## src/rtl/wb_arbiter2.sv

```systemverilog
// wb_arbiter2: two-master, one-slave Wishbone classic arbiter.
// Round-robin grant held for a whole cyc tenure, with a bus watchdog
// that turns a hung slave into an err response.
// Ports:
//   i_clk, i_rst        clock, async active-high reset
//   wb_m0_* / wb_m1_*   master ports (cyc,stb,we,sel,addr,data_wr in;
//                       data_rd,ack,err out)
//   wb_s_*              shared slave port (request out, response in)
//   o_grant             registered one-hot grant {m1,m0}, 00 when idle
//   o_timeout           one-cycle pulse when the watchdog aborts
// Option: define WBARB_FIXED_PRIORITY_EN to let m0 win every tie.
module wb_arbiter2 #(
   parameter int TIMEOUT = 64
) (
   input  logic        i_clk,
   input  logic        i_rst,
   input  logic        wb_m0_cyc,
   input  logic        wb_m0_stb,
   input  logic        wb_m0_we,
   input  logic [3:0]  wb_m0_sel,
   input  logic [31:0] wb_m0_addr,
   input  logic [31:0] wb_m0_data_wr,
   output logic [31:0] wb_m0_data_rd,
   output logic        wb_m0_ack,
   output logic        wb_m0_err,
   input  logic        wb_m1_cyc,
   input  logic        wb_m1_stb,
   input  logic        wb_m1_we,
   input  logic [3:0]  wb_m1_sel,
   input  logic [31:0] wb_m1_addr,
   input  logic [31:0] wb_m1_data_wr,
   output logic [31:0] wb_m1_data_rd,
   output logic        wb_m1_ack,
   output logic        wb_m1_err,
   output logic        wb_s_cyc,
   output logic        wb_s_stb,
   output logic        wb_s_we,
   output logic [3:0]  wb_s_sel,
   output logic [31:0] wb_s_addr,
   output logic [31:0] wb_s_data_wr,
   input  logic [31:0] wb_s_data_rd,
   input  logic        wb_s_ack,
   input  logic        wb_s_err,
   output logic [1:0]  o_grant,
   output logic        o_timeout
);

   localparam int CNT_W = $clog2(TIMEOUT + 1);

   typedef enum logic [1:0] {IDLE, GNT0, GNT1} state_t;

   state_t           state;
   logic             last_grant;
   logic [CNT_W-1:0] wdog;

   logic sel0, sel1, resp, g_cyc, g_stb;
   logic req0, req1, pick1, wdog_fire;

   assign sel0 = (state == GNT0);
   assign sel1 = (state == GNT1);
   assign resp = wb_s_ack | wb_s_err;

   assign g_cyc = (sel0 & wb_m0_cyc) | (sel1 & wb_m1_cyc);
   assign g_stb = (sel0 & wb_m0_stb) | (sel1 & wb_m1_stb);

   // The master just aborted by the watchdog is still holding cyc while
   // it sees the err; keep it out of the arbitration in that cycle.
   assign req0 = wb_m0_cyc & ~(o_timeout & ~last_grant);
   assign req1 = wb_m1_cyc & ~(o_timeout & last_grant);

`ifdef WBARB_FIXED_PRIORITY_EN
   assign pick1 = req1 & ~req0;
`else
   assign pick1 = req1 & (~req0 | ~last_grant);
`endif

   assign wdog_fire = g_stb & ~resp
                    & (wdog == CNT_W'(TIMEOUT - 1));

   always_ff @(posedge i_clk or posedge i_rst) begin
      if (i_rst) begin
         state      <= IDLE;
         last_grant <= 1'b1;
         wdog       <= '0;
         o_grant    <= 2'b00;
         o_timeout  <= 1'b0;
      end else begin
         o_timeout <= 1'b0;
         unique case (state)
            IDLE: begin
               wdog <= '0;
               if (req0 | req1) begin
                  state   <= pick1 ? GNT1 : GNT0;
                  o_grant <= pick1 ? 2'b10 : 2'b01;
               end
            end
            GNT0, GNT1: begin
               if (!g_cyc || wdog_fire) begin
                  state      <= IDLE;
                  o_grant    <= 2'b00;
                  last_grant <= sel1;
                  wdog       <= '0;
                  o_timeout  <= g_cyc;
               end else if (resp || !g_stb) begin
                  wdog <= '0;
               end else begin
                  wdog <= wdog + CNT_W'(1);
               end
            end
            default: begin
               state   <= IDLE;
               o_grant <= 2'b00;
            end
         endcase
      end
   end

   always_comb begin
      wb_s_cyc     = g_cyc;
      wb_s_stb     = g_stb;
      wb_s_we      = 1'b0;
      wb_s_sel     = 4'h0;
      wb_s_addr    = 32'h0;
      wb_s_data_wr = 32'h0;
      if (sel0) begin
         wb_s_we      = wb_m0_we;
         wb_s_sel     = wb_m0_sel;
         wb_s_addr    = wb_m0_addr;
         wb_s_data_wr = wb_m0_data_wr;
      end else if (sel1) begin
         wb_s_we      = wb_m1_we;
         wb_s_sel     = wb_m1_sel;
         wb_s_addr    = wb_m1_addr;
         wb_s_data_wr = wb_m1_data_wr;
      end
   end

   // Abort err is raised in the IDLE cycle after the watchdog fires;
   // last_grant already names the aborted master there.
   assign wb_m0_ack     = sel0 & wb_s_ack;
   assign wb_m1_ack     = sel1 & wb_s_ack;
   assign wb_m0_err     = (sel0 & wb_s_err) | (o_timeout & ~last_grant);
   assign wb_m1_err     = (sel1 & wb_s_err) | (o_timeout & last_grant);
   assign wb_m0_data_rd = sel0 ? wb_s_data_rd : 32'h0;
   assign wb_m1_data_rd = sel1 ? wb_s_data_rd : 32'h0;

endmodule

```

## config.mk

```make
export PLATFORM = ihp-sg13g2
export DESIGN_NAME = wb_arbiter2
export DESIGN_NICKNAME = d
export VERILOG_FILES = /design/src/rtl/wb_arbiter2.sv
export SDC_FILE = /design/constraint.sdc
export NUM_CORES = 1
export LEC_CHECK = 0
export ABC_AREA = 1
export BUFFER_PORTS_ARGS = -buffer_cell sg13g2_buf_4
export CORE_MARGIN = 20
export CORE_UTILIZATION = 34
export DETAILED_ROUTE_END_ITERATION = 10
export PLACE_DENSITY = 0.84
export RECOVER_POWER = 100
export SLEW_MARGIN = 20
export SYNTH_ARGS = -nofsm -noshare
export SYNTH_HDL_FRONTEND = slang
export SYNTH_SLANG_ARGS = --single-unit
```

## constraint.sdc

```tcl
create_clock -name i_clk -period 1 [get_ports i_clk]
set_input_delay 0.15 -clock i_clk [delete_from_list [all_inputs] [get_ports i_clk]]
set_output_delay 0.15 -clock i_clk [all_outputs]
set_load 0.03 [all_outputs]
```

==> summary.txt, run 1 <==
Logic synthesis
  • Synth Register Bits: 11
  • Warnings, synthesis: 1
  • Syn Nets: about 600
  • XOR/XNOR Fraction of Synth Area: around 1.2%
  • Synth Flop Type: dfrbpq_1
  • Gate Count Post-Synth: between 400 and 500
  • Unique masters post-synth: 19
  • Register area share after synthesis: between 15 and 20%
  • Multiplexer area fraction after synthesis: 0%
  • Simple-gate portion of the synthesized area: 38.0%
  • Syn_area_per_cell: ~8.4 sq um
  • Main combinational cell family by area after synthesis: simple AND/OR/NAND/NOR gates
  • Complex-gate fraction of the synthesized area: roughly 22%
  • Synthesized area: 3530 sq um

Die
  • Ports: 320
  • Die width: 142 microns
  • Die span in y: 142 microns
  • Initial core utilization: between 30% and 40%
  • Site Rows: 26

Status
  • Outcome: did not finish
  • Err: [ERROR DPL-0038] Utilization greater than 100%, impossible to legalize
  • Failed at: global routing

Placed design
  • Routability cong.: slightly above 0.6
  • IO buf count: approximately 320
  • Pre-CTS setup slack: -0.0434 ns
  • Dpl hpwl: roughly 20 mm

CTS
  • CTS buffer count: 3
  • Max clock buf depth: 2
  • H-tree depth: 1
  • Post-CTS Hold Fix Bufs: 0
  • Root Driver: buf_4
  • Sink Count: 11

STA
  • Worst ep type: primary output
  • Worst endpoint, post-GRT repair: wb_s_addr[21]

GRT
  • Largest net degree at the start of global routing: 9
[Yosys cell counts, types with 2 or more instances]
| library cell | count | area share, % |
|---|---|---|
| inv_1 | 116 | 18 |
| nand2_1 | 93 | 19 |
| o21ai_1 | 75 | 19 |
| nor2_1 | 73 | 15 |
| buf_1 | 20 | 4.1 |
| dfrbpq_1 | 11 | 15 |
| a21oi_1 | 6 | 1.5 |
| nand3_1 | 5 | 1.3 |
| nand2_2 | 3 | 0.93 |
| xnor2_1 | 3 | 1.2 |
| a21oi_2 | 2 | 0.82 |
| buf_2 | 2 | 0.51 |
| nand2b_1 | 2 | 0.51 |
| nor2_2 | 2 | 0.62 |
[cell families after synthesis]
family | count (synthesis)
and+or+nand+nor | 180
DFF | 11
AOI/OAI and AO/OA | 84
buffers and inverters | 140
xor gates and xnor gates | 3
[stage by stage]
| stage | setup TNS, ns | instance area, sq um | hold WS (ns) | cells |
|---|---|---|---|---|
| after floorplan | -1.46 | 3630 | 0.251 | 418 |
| after global placement | 0 | 8630 | 0.261 | 767 |
| after detailed placement | -0.223 | 8630 | 0.292 | 767 |
| after CTS | -14.90 | 9330 | 0.250 | 778 |
[timing repair]
action	CTS
setup endpoints to repair	141
resized for setup	86
setup buffers	7
pin swaps	6
==> run 2: changes to the inputs <==
--- a/config.mk
+++ b/config.mk
@@ -8,9 +8,9 @@
 export ABC_AREA = 1
 export BUFFER_PORTS_ARGS = -buffer_cell sg13g2_buf_4
 export CORE_MARGIN = 20
-export CORE_UTILIZATION = 34
+export CORE_UTILIZATION = 25
 export DETAILED_ROUTE_END_ITERATION = 10
-export PLACE_DENSITY = 0.84
+export PLACE_DENSITY_LB_ADDON = 0.15
 export RECOVER_POWER = 100
 export SLEW_MARGIN = 20
 export SYNTH_ARGS = -nofsm -noshare
==> run 2 against run 1 <==
The flow now finishes, with violations (setup timing). Synthesized area did not move. Synthesized cell count did not move.
==> summary.txt, run 2 <==
Status
  • Outcome: finished, violations left (was did not finish)
  • Violated checks: setup timing

Logic synthesis
  • Area fraction of the dominant cell type after synthesis: 19.3% (unchanged)
  • Unique masters post-synth: 19 (unchanged)
  • Top post-synthesis cells by count: inv_1, nand2_1, o21ai_1 (unchanged)
  • Count leader, synth: inv_1 (unchanged)
  • Syn_area_per_cell: 8.43 sq um (unchanged)
  • Synthesized area: 3530 sq um (unchanged)
  • Warnings, synthesis: 1 (unchanged)
  • Syn Nets: 596 (unchanged)
  • Top area cells in the synthesized netlist: o21ai_1, nand2_1, inv_1 (unchanged)
  • Synth Register Bits: 11 (unchanged)
  • Post-synth top area cell: o21ai_1 (unchanged)
  • Synth Flop Type: dfrbpq_1 (unchanged)
  • Gate Count Post-Synth: 418 (unchanged)
  • Register area share after synthesis: 15.3% (unchanged)

Finish
  • Final instance area: about 11000 sq um
  • Final core occ: approximately four fifths
  • Share of layout cells above drive strength 1: a little over three fifths
  • Biggest register: wdog
  • Commonest non-fill, non-tap cell in the layout: buf_4
  • Largest regs: wdog: 7 flops, state: 2 flops
  • Max FFs per register: 7
  • Final net count: approximately 970
  • Area Growth Syn to Fin: 203%
  • Antenna diodes: 0
  • Commonest cells after routing, fill and taps aside: buf_4, inv_1, buf_8

Worst setup path
  • Max Fanout on Critical Path: 7
  • Cell with the largest stage delay on the worst path: dfrbpq_2
  • Crit path capture: wb_s_addr[22]
  • Critical path arrival: approximately 1.1 ns
  • Critical Path Source: state[0]
  • Reg-to-Reg End: wdog[0]
  • Critical path startpoint category: flip-flop
  • Cell count of the worst reg-to-reg path: 9
  • Req. time, crit path: around 0.85 ns
  • Cell family with most CP delay: buffers and inverters
  • FF-to-FF Start: state[0]
  • Most used cell, CP: buf_16
  • Reg-to-reg setup timing slack: -0.13 ns
  • Kind of critical path: reg -> out
  • Levels on crit path: 8
  • Critical path endpoint category: output port
  • CP Buf/Inv Count: 5
  • CP cell instances: inv_4, nor2_2, buf_8, buf_16, buf_16, nand2_2, o21ai_1, buf_4
  • CP peak stage delay: 0.20 ns

CTS
  • CTS buffer count: 3 (unchanged)
  • Clock Latency Late Sink: 0.17 ns
  • Root Driver: buf_4 (unchanged)
  • Max clock buf depth: 2 (unchanged)
  • TritonCTS clock tree: built
  • Sink Count: 11 (unchanged)
  • H-tree depth: 1 (unchanged)
  • Post-CTS Hold Fix Bufs: 0 (unchanged)
  • Worst-path clk slew: 0.04 ns

Die
  • Die area: roughly 25000 sq um
  • Initial core utilization: 26.2% (was 35.4%)
  • Number of well taps: 0
  • Site Rows: 30 (was 26)
  • Ports: 320 (unchanged)
  • Die span in y: 159 microns (was 142 microns)
  • Die width: 159 microns (was 142 microns)
  • Core area: roughly 13000 sq um

Drt
  • Detail Route Antenna Nets: 0
  • DRC violations left: 0
  • Avg Vias per Cell: 4.97
  • First DRT Iteration DRCs: approximately 190
  • Routed length per instance: 30.2 microns
  • Via Count: 3928
  • Routed wire length: 23.8 mm
  • DRT Pass-1 Iters: 5

GRT
  • Global Route Usage Sum: roughly an eighth
  • First-pass GRT wire length: about 33 mm
  • Grt total ovfl: 0
  • Initial antenna violation count: 0
  • Largest net degree at the start of global routing: 9
  • Number of global-route vias before repair: 3774

STA
  • # setup viols final: roughly 150
  • Relative slew slack: approximately nine tenths
  • Final period utilization: 120%
  • Clk_skew: roughly 0.0035 ns
  • Final setup margin: -0.195 ns
  • Slew Viols, Final: 0
  • Fin. Hold Viols: 0
  • Worst Tran Pin Value: ~0.2 ns
  • Total negative setup slack: -18.28 ns
  • Pins over their fanout limit: 0
  • RSZ-0062 raised after global routing: yes
  • Final min period: approximately 1.2 ns
  • FMAX: about 840 MHz

Flow run
  • Max-cap viol count: 0

Power and ir drop
  • LEAKAGE: around 340 nW
  • Power Density: a little over 1000 nW/um^2
  • Worst vdd ir: roughly 0.033 V

Min path
  • Hold Path Class: in -> reg

Placed design
  • Placed instance area: 8690 sq um (was 8630 sq um)
  • IO buf count: 319 (unchanged)
  • Dpl hpwl: 19.7 mm (was 20.4 mm)
  • Routability cong.: 0.671 (was 0.612)
-- run 2: logic make-up (layout without fill, tap and decap cells) --
| kind of cell | Yosys count | count (layout) | share of synthesized area [%] |
|---|---|---|---|
| compound gates | 84 | 84 | 22.0 |
| buf+inv | 140 | 512 | 23.4 |
| xor+xnor | 3 | 3 | 1.24 |
| simple gates | 180 | 180 | 38.0 |
| flops | 11 | 11 | 15.3 |
-- run 2: final cells by class --
cell class / count / area [sq um]
clock buffer: 3 / 43.5
clock inverter: 1 / 5.44
fill: 541 / 2780
inverter: 117 / 657
multi-input combinational: 267 / 2540
sequential: 11 / 543
timing repair buffer: 391 / 6870
-- run 2: metal layers --
| layer | global-route usage (%) | part of all wire, % | routed length (microns) |
|---|---|---|---|
| Metal5 | 0 | 0.038 | 9 |
| Metal4 | 0.322 | 4.0 | 956 |
| Metal3 | 16.1 | 37 | 8850 |
| Metal2 | 33.3 | 59 | 14000 |
-- run 2: how the worst min path moves through the flow --
| stage | from | cells after the start | end |
|---|---|---|---|
| 3_5_place_dp | wdog[6] | 2 | wdog[6] |
| 4_1_cts | wb_m1_cyc | 5 | state[1] |
| 5_1_grt | wb_m1_cyc | 5 | state[1] |
| 3_3_place_gp | wdog[6] | 2 | wdog[6] |
| 2_1_floorplan | wdog[6] | 2 | wdog[6] |
| 6_report | wb_m1_cyc | 5 | state[1] |
-- run 2: tightest hold or removal path, stage by stage --
cell      delay, ns
buf_4          0.06
nand2_1        0.05
a21oi_1        0.05
nand2b_1       0.04
nand2_1        0.04
-- run 2: what timing repair did --
action	in CTS	in global routing
gates resized for setup	203	47
setup buffers	14	10
pin swaps	17	19
endpoints found under the setup margin	149	150
-- run 2: report_power, final --
| part | internal (W) | switching [W] |
|---|---|---|
| clock network | 0.000113 | 0.0000930 |
| logic | 0.00530 | 0.00472 |
| registers | 0.000686 | 0.0000304 |
| total | 0.00610 | 0.00484 |
-- run 2: metrics by stage --
step	std cells	worst slack (ns)	total power, W	hold slack (ns)
global route	790	-0.258	0.0114	0.263
floorplan	418	-0.0296	0.00413	0.251
detailed placement	767	-0.0831	0.00792	0.265
global placement	766	0.0181	0.00784	0.265
finish	790	-0.195	0.0109	0.254
CTS	785	-0.169	0.0104	0.252
No activity file was read; power rests on OpenSTA's default activity.
==> run 3: changes to the inputs <==
--- a/config.mk
+++ b/config.mk
@@ -5,7 +5,6 @@
 export SDC_FILE = /design/constraint.sdc
 export NUM_CORES = 1
 export LEC_CHECK = 0
-export ABC_AREA = 1
 export BUFFER_PORTS_ARGS = -buffer_cell sg13g2_buf_4
 export CORE_MARGIN = 20
 export CORE_UTILIZATION = 25
==> run 3 against run 2 <==
The run still ends with setup timing unresolved. Clock skew is 0.0021 ns lower. First-iteration DRC count is 51% higher. Power is 46% lower. Highest routed layer unchanged. Count of clock-buffer cells in the layout stayed put. Clock power hardly changed. Fmax is 1.4% lower. Non-clock buffer count is 1 lower. Sequential share of layout area is 0.27 points higher.
==> summary.txt, run 3 <==
CTS
  • Max clock buf depth: 2 (unchanged)
  • Root Driver: buf_4 (unchanged)
  • Sink Count: 11 (unchanged)
  • H-tree depth: 1 (unchanged)
  • Worst-path clk slew: 0.04 ns (about the same)
  • Clock Latency Late Sink: 0.17 ns (about the same)
  • CTS buffer count: 3 (unchanged)
  • TritonCTS clock tree: built (unchanged)

STA
  • FMAX: 825 MHz (was 837 MHz)
  • Clk_skew: 0.00131 ns (was 0.00345 ns)
  • Final period utilization: 121% (was 120%)
  • Pins over their fanout limit: 0 (unchanged)
  • Final setup margin: -0.212 ns (was -0.195 ns)
  • Worst Tran Pin Value: 0.239 ns (was 0.204 ns)
  • RSZ-0062 raised after global routing: yes (unchanged)
  • Hold Slack: 0.168 ns (was 0.254 ns)
  • Fin. Hold Viols: 0 (unchanged)
  • Slew Viols, Final: 0 (unchanged)
  • # setup viols final: 137 (was 149)
  • Relative slew slack: 90.5% (was 91.9%)
  • Final min period: 1.21 ns (was 1.20 ns)

Placed design
  • Routability cong.: 0.702 (was 0.671)
  • Placed instance area: 8480 sq um (was 8690 sq um)
  • IO buf count: 319 (unchanged)
  • Dpl hpwl: 20.4 mm (was 19.7 mm)

Worst setup path
  • Critical path startpoint category: flip-flop (unchanged)
  • Critical path arrival: 1.06 ns (was 1.05 ns)
  • Cell with the largest stage delay on the worst path: dfrbpq_2 (unchanged)
  • Critical path endpoint category: output port (unchanged)
  • CP cell instances: nor2b_2, buf_8, buf_16, buf_16, a22oi_1, inv_1, buf_8 (was inv_4, nor2_2, buf_8, buf_16, buf_16, nand2_2, o21ai_1, buf_4)
  • Kind of critical path: reg -> out (unchanged)
  • Req. time, crit path: 0.85 ns (about the same)
  • Max Fanout on Critical Path: 8 (was 7)
  • FF-to-FF Start: state[1] (was state[0])
  • Critical Path Source: state[0] (unchanged)
  • CP peak stage delay: 0.20 ns (about the same)

Finish
  • Largest regs: wdog: 7 flops, state: 2 flops (unchanged)
  • FF+latch area: 543 sq um (unchanged)
  • Antenna diodes: 0 (unchanged)
  • Final instance area: 10100 sq um (was 10700 sq um)
  • Biggest register: wdog (unchanged)
  • Final net count: 858 (was 969)
  • Area of the multi-input gates: 2090 sq um (was 2540 sq um)
  • Commonest non-fill, non-tap cell in the layout: buf_4 (unchanged)
  • Area Growth Syn to Fin: 223% (was 203%)
  • Commonest cells after routing, fill and taps aside: buf_4, buf_8, a22oi_1 (was buf_4, inv_1, buf_8)
  • Max FFs per register: 7 (unchanged)
  • Share of layout cells above drive strength 1: 69.2% (was 62.5%)
  • # fillers: 352 (was 541)

Drt
  • Avg Vias per Cell: 5.81 (was 4.97)
  • Metal2 Wirelength: 13.8 mm (was 14.0 mm)
  • DRC violations left: 0 (unchanged)
  • Routed wire length: 27.1 mm (was 23.8 mm)
  • Detail Route Antenna Nets: 0 (unchanged)
  • Routed length per instance: 39.8 microns (was 30.2 microns)
  • Metal3 Wirelength: 10.8 mm (was 8.85 mm)
  • Via Count: 3942 (was 3928)
  • First DRT Iteration DRCs: 282 (was 187)
  • DRT Pass-1 Iters: 4 (was 5)
  • Metal4 wire len: 2.38 mm (was 956 microns)

Logic synthesis
  • Register area share after synthesis: 17.2% (was 15.3%)
  • Warnings, synthesis: 1 (unchanged)
  • Count leader, synth: inv_1 (unchanged)
  • Top post-synthesis cells by count: inv_1, a22oi_1, and2_1 (was inv_1, nand2_1, o21ai_1)
  • Synthesized area: 3140 sq um (was 3530 sq um)
  • Gate Count Post-Synth: 311 (was 418)
  • Top area cells in the synthesized netlist: a22oi_1, and2_1, dfrbpq_1 (was o21ai_1, nand2_1, inv_1)
  • Post-synth top area cell: a22oi_1 (was o21ai_1)
  • Syn_area_per_cell: 10.1 sq um (was 8.43 sq um)
  • Synth Register Bits: 11 (unchanged)
  • Syn Nets: 489 (was 596)
  • Unique masters post-synth: 25 (was 19)
  • Area fraction of the dominant cell type after synthesis: 25.3% (was 19.3%)
  • Synth Flop Type: dfrbpq_1 (unchanged)

Die
  • Core area: 11800 sq um (was 13400 sq um)
  • Number of well taps: 0 (unchanged)
  • Die span in y: 152 microns (was 159 microns)
  • Die area: 23100 sq um (was 25200 sq um)
  • Die width: 152 microns (was 159 microns)
  • Site Rows: 28 (was 30)
  • Initial core utilization: 26.6% (was 26.2%)
  • Ports: 320 (unchanged)

GRT
  • Largest net degree at the start of global routing: 9 (unchanged)
  • Initial antenna violation count: 0 (unchanged)
  • First-pass GRT wire length: 34.8 mm (was 32.6 mm)
  • Number of global-route vias before repair: 3588 (was 3774)
  • Grt total ovfl: 0 (unchanged)
  • Global Route Usage Sum: 14.3% (was 11.9%)

Power and ir drop
  • LEAKAGE: 297 nW (was 342 nW)
  • Power Density: 588 nW/um^2 (was 1030 nW/um^2)
  • Worst vdd ir: 0.0218 V (was 0.0333 V)

Min path
  • Min-Delay Startpoint: wb_m1_cyc (unchanged)
  • Hold Path Class: in -> reg (unchanged)

Status
  • Outcome: finished, violations left (unchanged)
  • Violated checks: setup timing (unchanged)

Flow run
  • Max-cap viol count: 0 (unchanged)
==> run 3: cell count changes in the layout (fill, tap and decap cells not counted), sizes merged, moves of 38 or more <==
cell	change
and2	+69
a22oi	+73
inv	-38
nor2	-70
nand2	-90
o21ai	-68
==> run 3: worst max-delay path: cells and delay by family, from the launching register on <==
family	cells	cell delay [ns]
compound gates	1	0.08
buf+inv	5	0.47
flops	1	0.20
simple gates	1	0.13
==> run 3: logic make-up (layout without fill, tap and decap cells) <==
logic type / after synthesis / in the layout / synth area share, %
simple gates: 99 / 99 / 29.2
compound gates: 90 / 90 / 30.3
buf+inv: 105 / 473 / 20.4
mux: 1 / 1 / 0.579
xor+xnor: 5 / 5 / 2.32
flops: 11 / 11 / 17.2
==> run 3: where the power goes <==
| group | switching, W | internal, W | total, W |
|---|---|---|---|
| combinational | 0.00226 | 0.00282 | 0.00507 |
| sequential | 0.0000236 | 0.000654 | 0.000677 |
| clock | 0.0000946 | 0.000113 | 0.000208 |
| total | 0.00237 | 0.00358 | 0.00596 |
==> run 3: stage by stage <==
| step | total power (W) | setup TNS (ns) | std cells | setup slack (ns) | util, % |
|---|---|---|---|---|---|
| floorplan | 0.00236 | -0.460 | 311 | -0.0153 | - |
| global placement | 0.00434 | -0.834 | 662 | -0.0635 | 71.9 |
| global route | 0.00615 | -25.08 | 679 | -0.271 | 85.9 |
| CTS | 0.00544 | -15.68 | 671 | -0.151 | 82.0 |
| detailed placement | 0.00439 | -1.95 | 662 | -0.0815 | 71.9 |
| finish | 0.00596 | -16.84 | 679 | -0.212 | 85.9 |
==> run 3: metal layers <==
metal / GRT usage, % / up-vias / share of wire [%]
Metal1: - / 1770 / -
Metal2: 37.3 / 1921 / 51
Metal3: 20.0 / 247 / 40
Metal4: 2.40 / 4 / 8.8
Metal5: 0 / - / 0.31
==> run 3: area by class of cell <==
class | instances | area share [%]
clock buffers | 3 | 0.430
clock inverters | 1 | 0.0538
multi-input cells | 195 | 20.6
repair buffers | 390 | 68.7
flip-flops and latches | 11 | 5.36
inverters | 79 | 4.82
==> run 3: final timing paths <==
check | to | slack (ns) | depth (start not counted)
max in group asynchronous | wdog[2] | 0.32 | 3
min in group asynchronous | state[1] | 0.37 | 2
worst min register to register | wdog[6] | 0.28 | 2
worst max-delay path | wb_s_data_wr[3] | -0.21 | 7
worst max register to register | last_grant | 0.01 | 5
worst min-delay path | last_grant | 0.17 | 3
==> run 3: repair_timing <==
item	4_1_cts	5_1_grt
resized for setup	115	44
pin swaps	55	36
setup buffers	5	9
hold endpoints to repair	0	0
setup endpoints to repair	146	150
cloned	0	0
hold buffers	0	0
==> run 4: changes to the inputs <==
--- a/config.mk
+++ b/config.mk
@@ -6,8 +6,10 @@
 export NUM_CORES = 1
 export LEC_CHECK = 0
 export BUFFER_PORTS_ARGS = -buffer_cell sg13g2_buf_4
+export CELL_PAD_IN_SITES_DETAIL_PLACEMENT = 0
+export CELL_PAD_IN_SITES_GLOBAL_PLACEMENT = 1
 export CORE_MARGIN = 20
-export CORE_UTILIZATION = 25
+export CORE_UTILIZATION = 18
 export DETAILED_ROUTE_END_ITERATION = 10
 export PLACE_DENSITY_LB_ADDON = 0.15
 export RECOVER_POWER = 100
==> run 4 against run 3 <==
The run still ends with setup timing unresolved. Core utilization shrank 24 points. Combinational power grew 0.8%. Die area grew 28%. Global-route usage shrank 4.6 points. Register-to-register slack lost 0.11 ns. Via count shrank 11%.
==> summary.txt, run 4 (synthesis results as in run 3) <==
Worst setup path
  • Critical path startpoint category: flip-flop (unchanged)
  • Kind of critical path: reg -> out (unchanged)
  • CP cell instances: buf_8, nor2b_2, buf_8, buf_16, buf_16, a22oi_1, inv_1, buf_8 (was nor2b_2, buf_8, buf_16, buf_16, a22oi_1, inv_1, buf_8)
  • Critical path arrival: 1.01 ns (was 1.06 ns)
  • Max Fanout on Critical Path: 8 (unchanged)
  • Critical Path Source: state[1] (was state[0])
  • Cell with the largest stage delay on the worst path: dfrbpq_2 (unchanged)
  • Req. time, crit path: 0.85 ns (about the same)
  • Most used cell, CP: buf_8
  • FF-to-FF Start: state[1] (unchanged)
  • Critical path endpoint category: output port (unchanged)
  • CP peak stage delay: 0.20 ns (about the same)

STA
  • Final min period: 1.16 ns (was 1.21 ns)
  • Relative slew slack: 91.9% (was 90.5%)
  • Pins over their fanout limit: 0 (unchanged)
  • # setup viols final: 141 (was 137)
  • Final period utilization: 116% (was 121%)
  • Clk_skew: 0.000655 ns (was 0.00131 ns)
  • Slew Viols, Final: 0 (unchanged)
  • Total negative setup slack: -14.78 ns (was -16.84 ns)
  • Worst Tran Pin Value: 0.202 ns (was 0.239 ns)
  • FMAX: 863 MHz (was 825 MHz)
  • Final setup margin: -0.159 ns (was -0.212 ns)
  • RSZ-0062 raised after global routing: yes (unchanged)
  • Fin. Hold Viols: 0 (unchanged)

Finish
  • Commonest cells after routing, fill and taps aside: buf_4, buf_8, a22oi_1 (unchanged)
  • Share of layout cells above drive strength 1: 68.6% (was 69.2%)
  • Max FFs per register: 7 (unchanged)
  • Area Growth Syn to Fin: 236% (was 223%)
  • Commonest non-fill, non-tap cell in the layout: buf_4 (unchanged)
  • Final net count: 873 (was 858)
  • Antenna diodes: 0 (unchanged)
  • Largest regs: wdog: 7 flops, state: 2 flops (unchanged)
  • Biggest register: wdog (unchanged)

Power and ir drop
  • Final Power: 0.00600 W (was 0.00596 W)
  • Internal power: 0.00373 W (was 0.00358 W)
  • LEAKAGE: 574 nW (was 297 nW)
  • Power Density: 570 nW/um^2 (was 588 nW/um^2)
  • Worst vdd ir: 0.0122 V (was 0.0218 V)
  • Logic gate share of total power: 85.2% (was 85.1%)
  • NetSw: 0.00227 W (was 0.00237 W)
  • Sequential power share: 11.3% (was 11.4%)
  • Clock power frac: 3.6% (was 3.5%)
  • Switch share: 37.8% (was 39.9%)

Drt
  • DRC violations left: 0 (unchanged)
  • Routed length per instance: 32.7 microns (was 39.8 microns)
  • DRT Pass-1 Iters: 4 (unchanged)
  • Avg Vias per Cell: 5.04 (was 5.81)
  • Routed wire length: 22.7 mm (was 27.1 mm)
  • First DRT Iteration DRCs: 178 (was 282)
  • Detail Route Antenna Nets: 0 (unchanged)
  • Via Count: 3501 (was 3942)

GRT
  • Global Route Usage Sum: 9.69% (was 14.3%)
  • Initial antenna violation count: 0 (unchanged)
  • Largest net degree at the start of global routing: 9 (unchanged)
  • Grt total ovfl: 0 (unchanged)
  • Number of global-route vias before repair: 3541 (was 3588)
  • First-pass GRT wire length: 31.1 mm (was 34.8 mm)

Placed design
  • Dpl hpwl: 19.9 mm (was 20.4 mm)
  • Routability cong.: 0.526 (was 0.702)
  • IO buf count: 319 (unchanged)

Die
  • Core area: 16900 sq um (was 11800 sq um)
  • Die span in y: 172 microns (was 152 microns)
  • Initial core utilization: 18.5% (was 26.6%)
  • Die area: 29600 sq um (was 23100 sq um)
  • Number of well taps: 0 (unchanged)
  • Site Rows: 34 (was 28)
  • Die width: 172 microns (was 152 microns)
  • Ports: 320 (unchanged)

CTS
  • Worst-path clk slew: 0.04 ns (about the same)
  • TritonCTS clock tree: built (unchanged)
  • Clock Latency Late Sink: 0.17 ns (about the same)
  • H-tree depth: 1 (unchanged)
  • CTS buffer count: 3 (unchanged)
  • Sink Count: 11 (unchanged)
  • Root Driver: buf_4 (unchanged)
  • Max clock buf depth: 2 (unchanged)

Status
  • Outcome: finished, violations left (unchanged)
  • Violated checks: setup timing (unchanged)

Min path
  • Hold Path Class: in -> reg (unchanged)
  • Min-Delay Startpoint: wb_m1_cyc (unchanged)

Flow run
  • Max-cap viol count: 0 (unchanged)
## run 4: repair_timing
action | 4_1_cts | 5_1_grt
hold buffers | 0 | 0
pin swaps | 57 | 43
cloned | 0 | 0
endpoints found under the setup margin | 142 | 149
setup buffers | 22 | 5
gates resized for setup | 196 | 19
## run 4: critical path: cells and delay by family, from the launching register on
kind                   cells  cell delay [ns]
AOI/OAI and AO/OA          1             0.06
DFF                        1             0.20
buffers and inverters      6             0.50
and+or+nand+nor            1             0.07
## run 4: power groups by stage
stage          clock network [W]  registers [W]  logic, W
4_1_cts                 0.000218       0.000675   0.00501
2_1_floorplan                  0       0.000697   0.00166
3_5_place_dp                   0       0.000682   0.00372
3_3_place_gp                   0       0.000680   0.00371
6_report                0.000215       0.000675   0.00511
5_1_grt                 0.000237       0.000677   0.00534
## run 4: through the flow
stage | cells | setup slack [ns] | utilization, % | hold slack (ns) | area, sq um
2_1_floorplan | 311 | -0.0153 | - | 0.243 | 3300
3_3_place_gp | 661 | -0.0510 | 50.1 | 0.254 | 8470
3_5_place_dp | 664 | -0.255 | 50.2 | 0.257 | 8490
4_1_cts | 690 | -0.158 | 61.5 | 0.176 | 10400
5_1_grt | 694 | -0.216 | 62.3 | 0.184 | 10500
6_report | 694 | -0.159 | 62.3 | 0.176 | 10500
## run 4: worst paths after layout
check / end / slack (ns) / cells after the start
worst max-delay path: wb_s_sel[3] / -0.16 / 8
worst min-delay path: last_grant / 0.18 / 3
worst max register to register: last_grant / -0.10 / 7
worst min register to register: wdog[6] / 0.27 / 2
max in group asynchronous: wdog[2] / 0.31 / 3
min in group asynchronous: state[0] / 0.42 / 2
## run 4: layer usage
metal	routed length [microns]	global-route usage [%]	part of all wire [%]	vias to the layer above
Metal5	0	0	0	-
Metal4	338	0	1.5	0
Metal3	9220	14.0	41	61
Metal2	13100	26.2	58	1639
Metal1	-	-	-	1801
## run 4: cell type report
cell class                      instances  area (sq um)
Clock buffer                            3          43.5
Sequential cell                        11           543
Timing Repair Buffer                  405          7350
Clock inverter                          1          5.44
Fill cell                             885          6380
Multi-Input combinational cell        195          2100
Inverter                               79           488
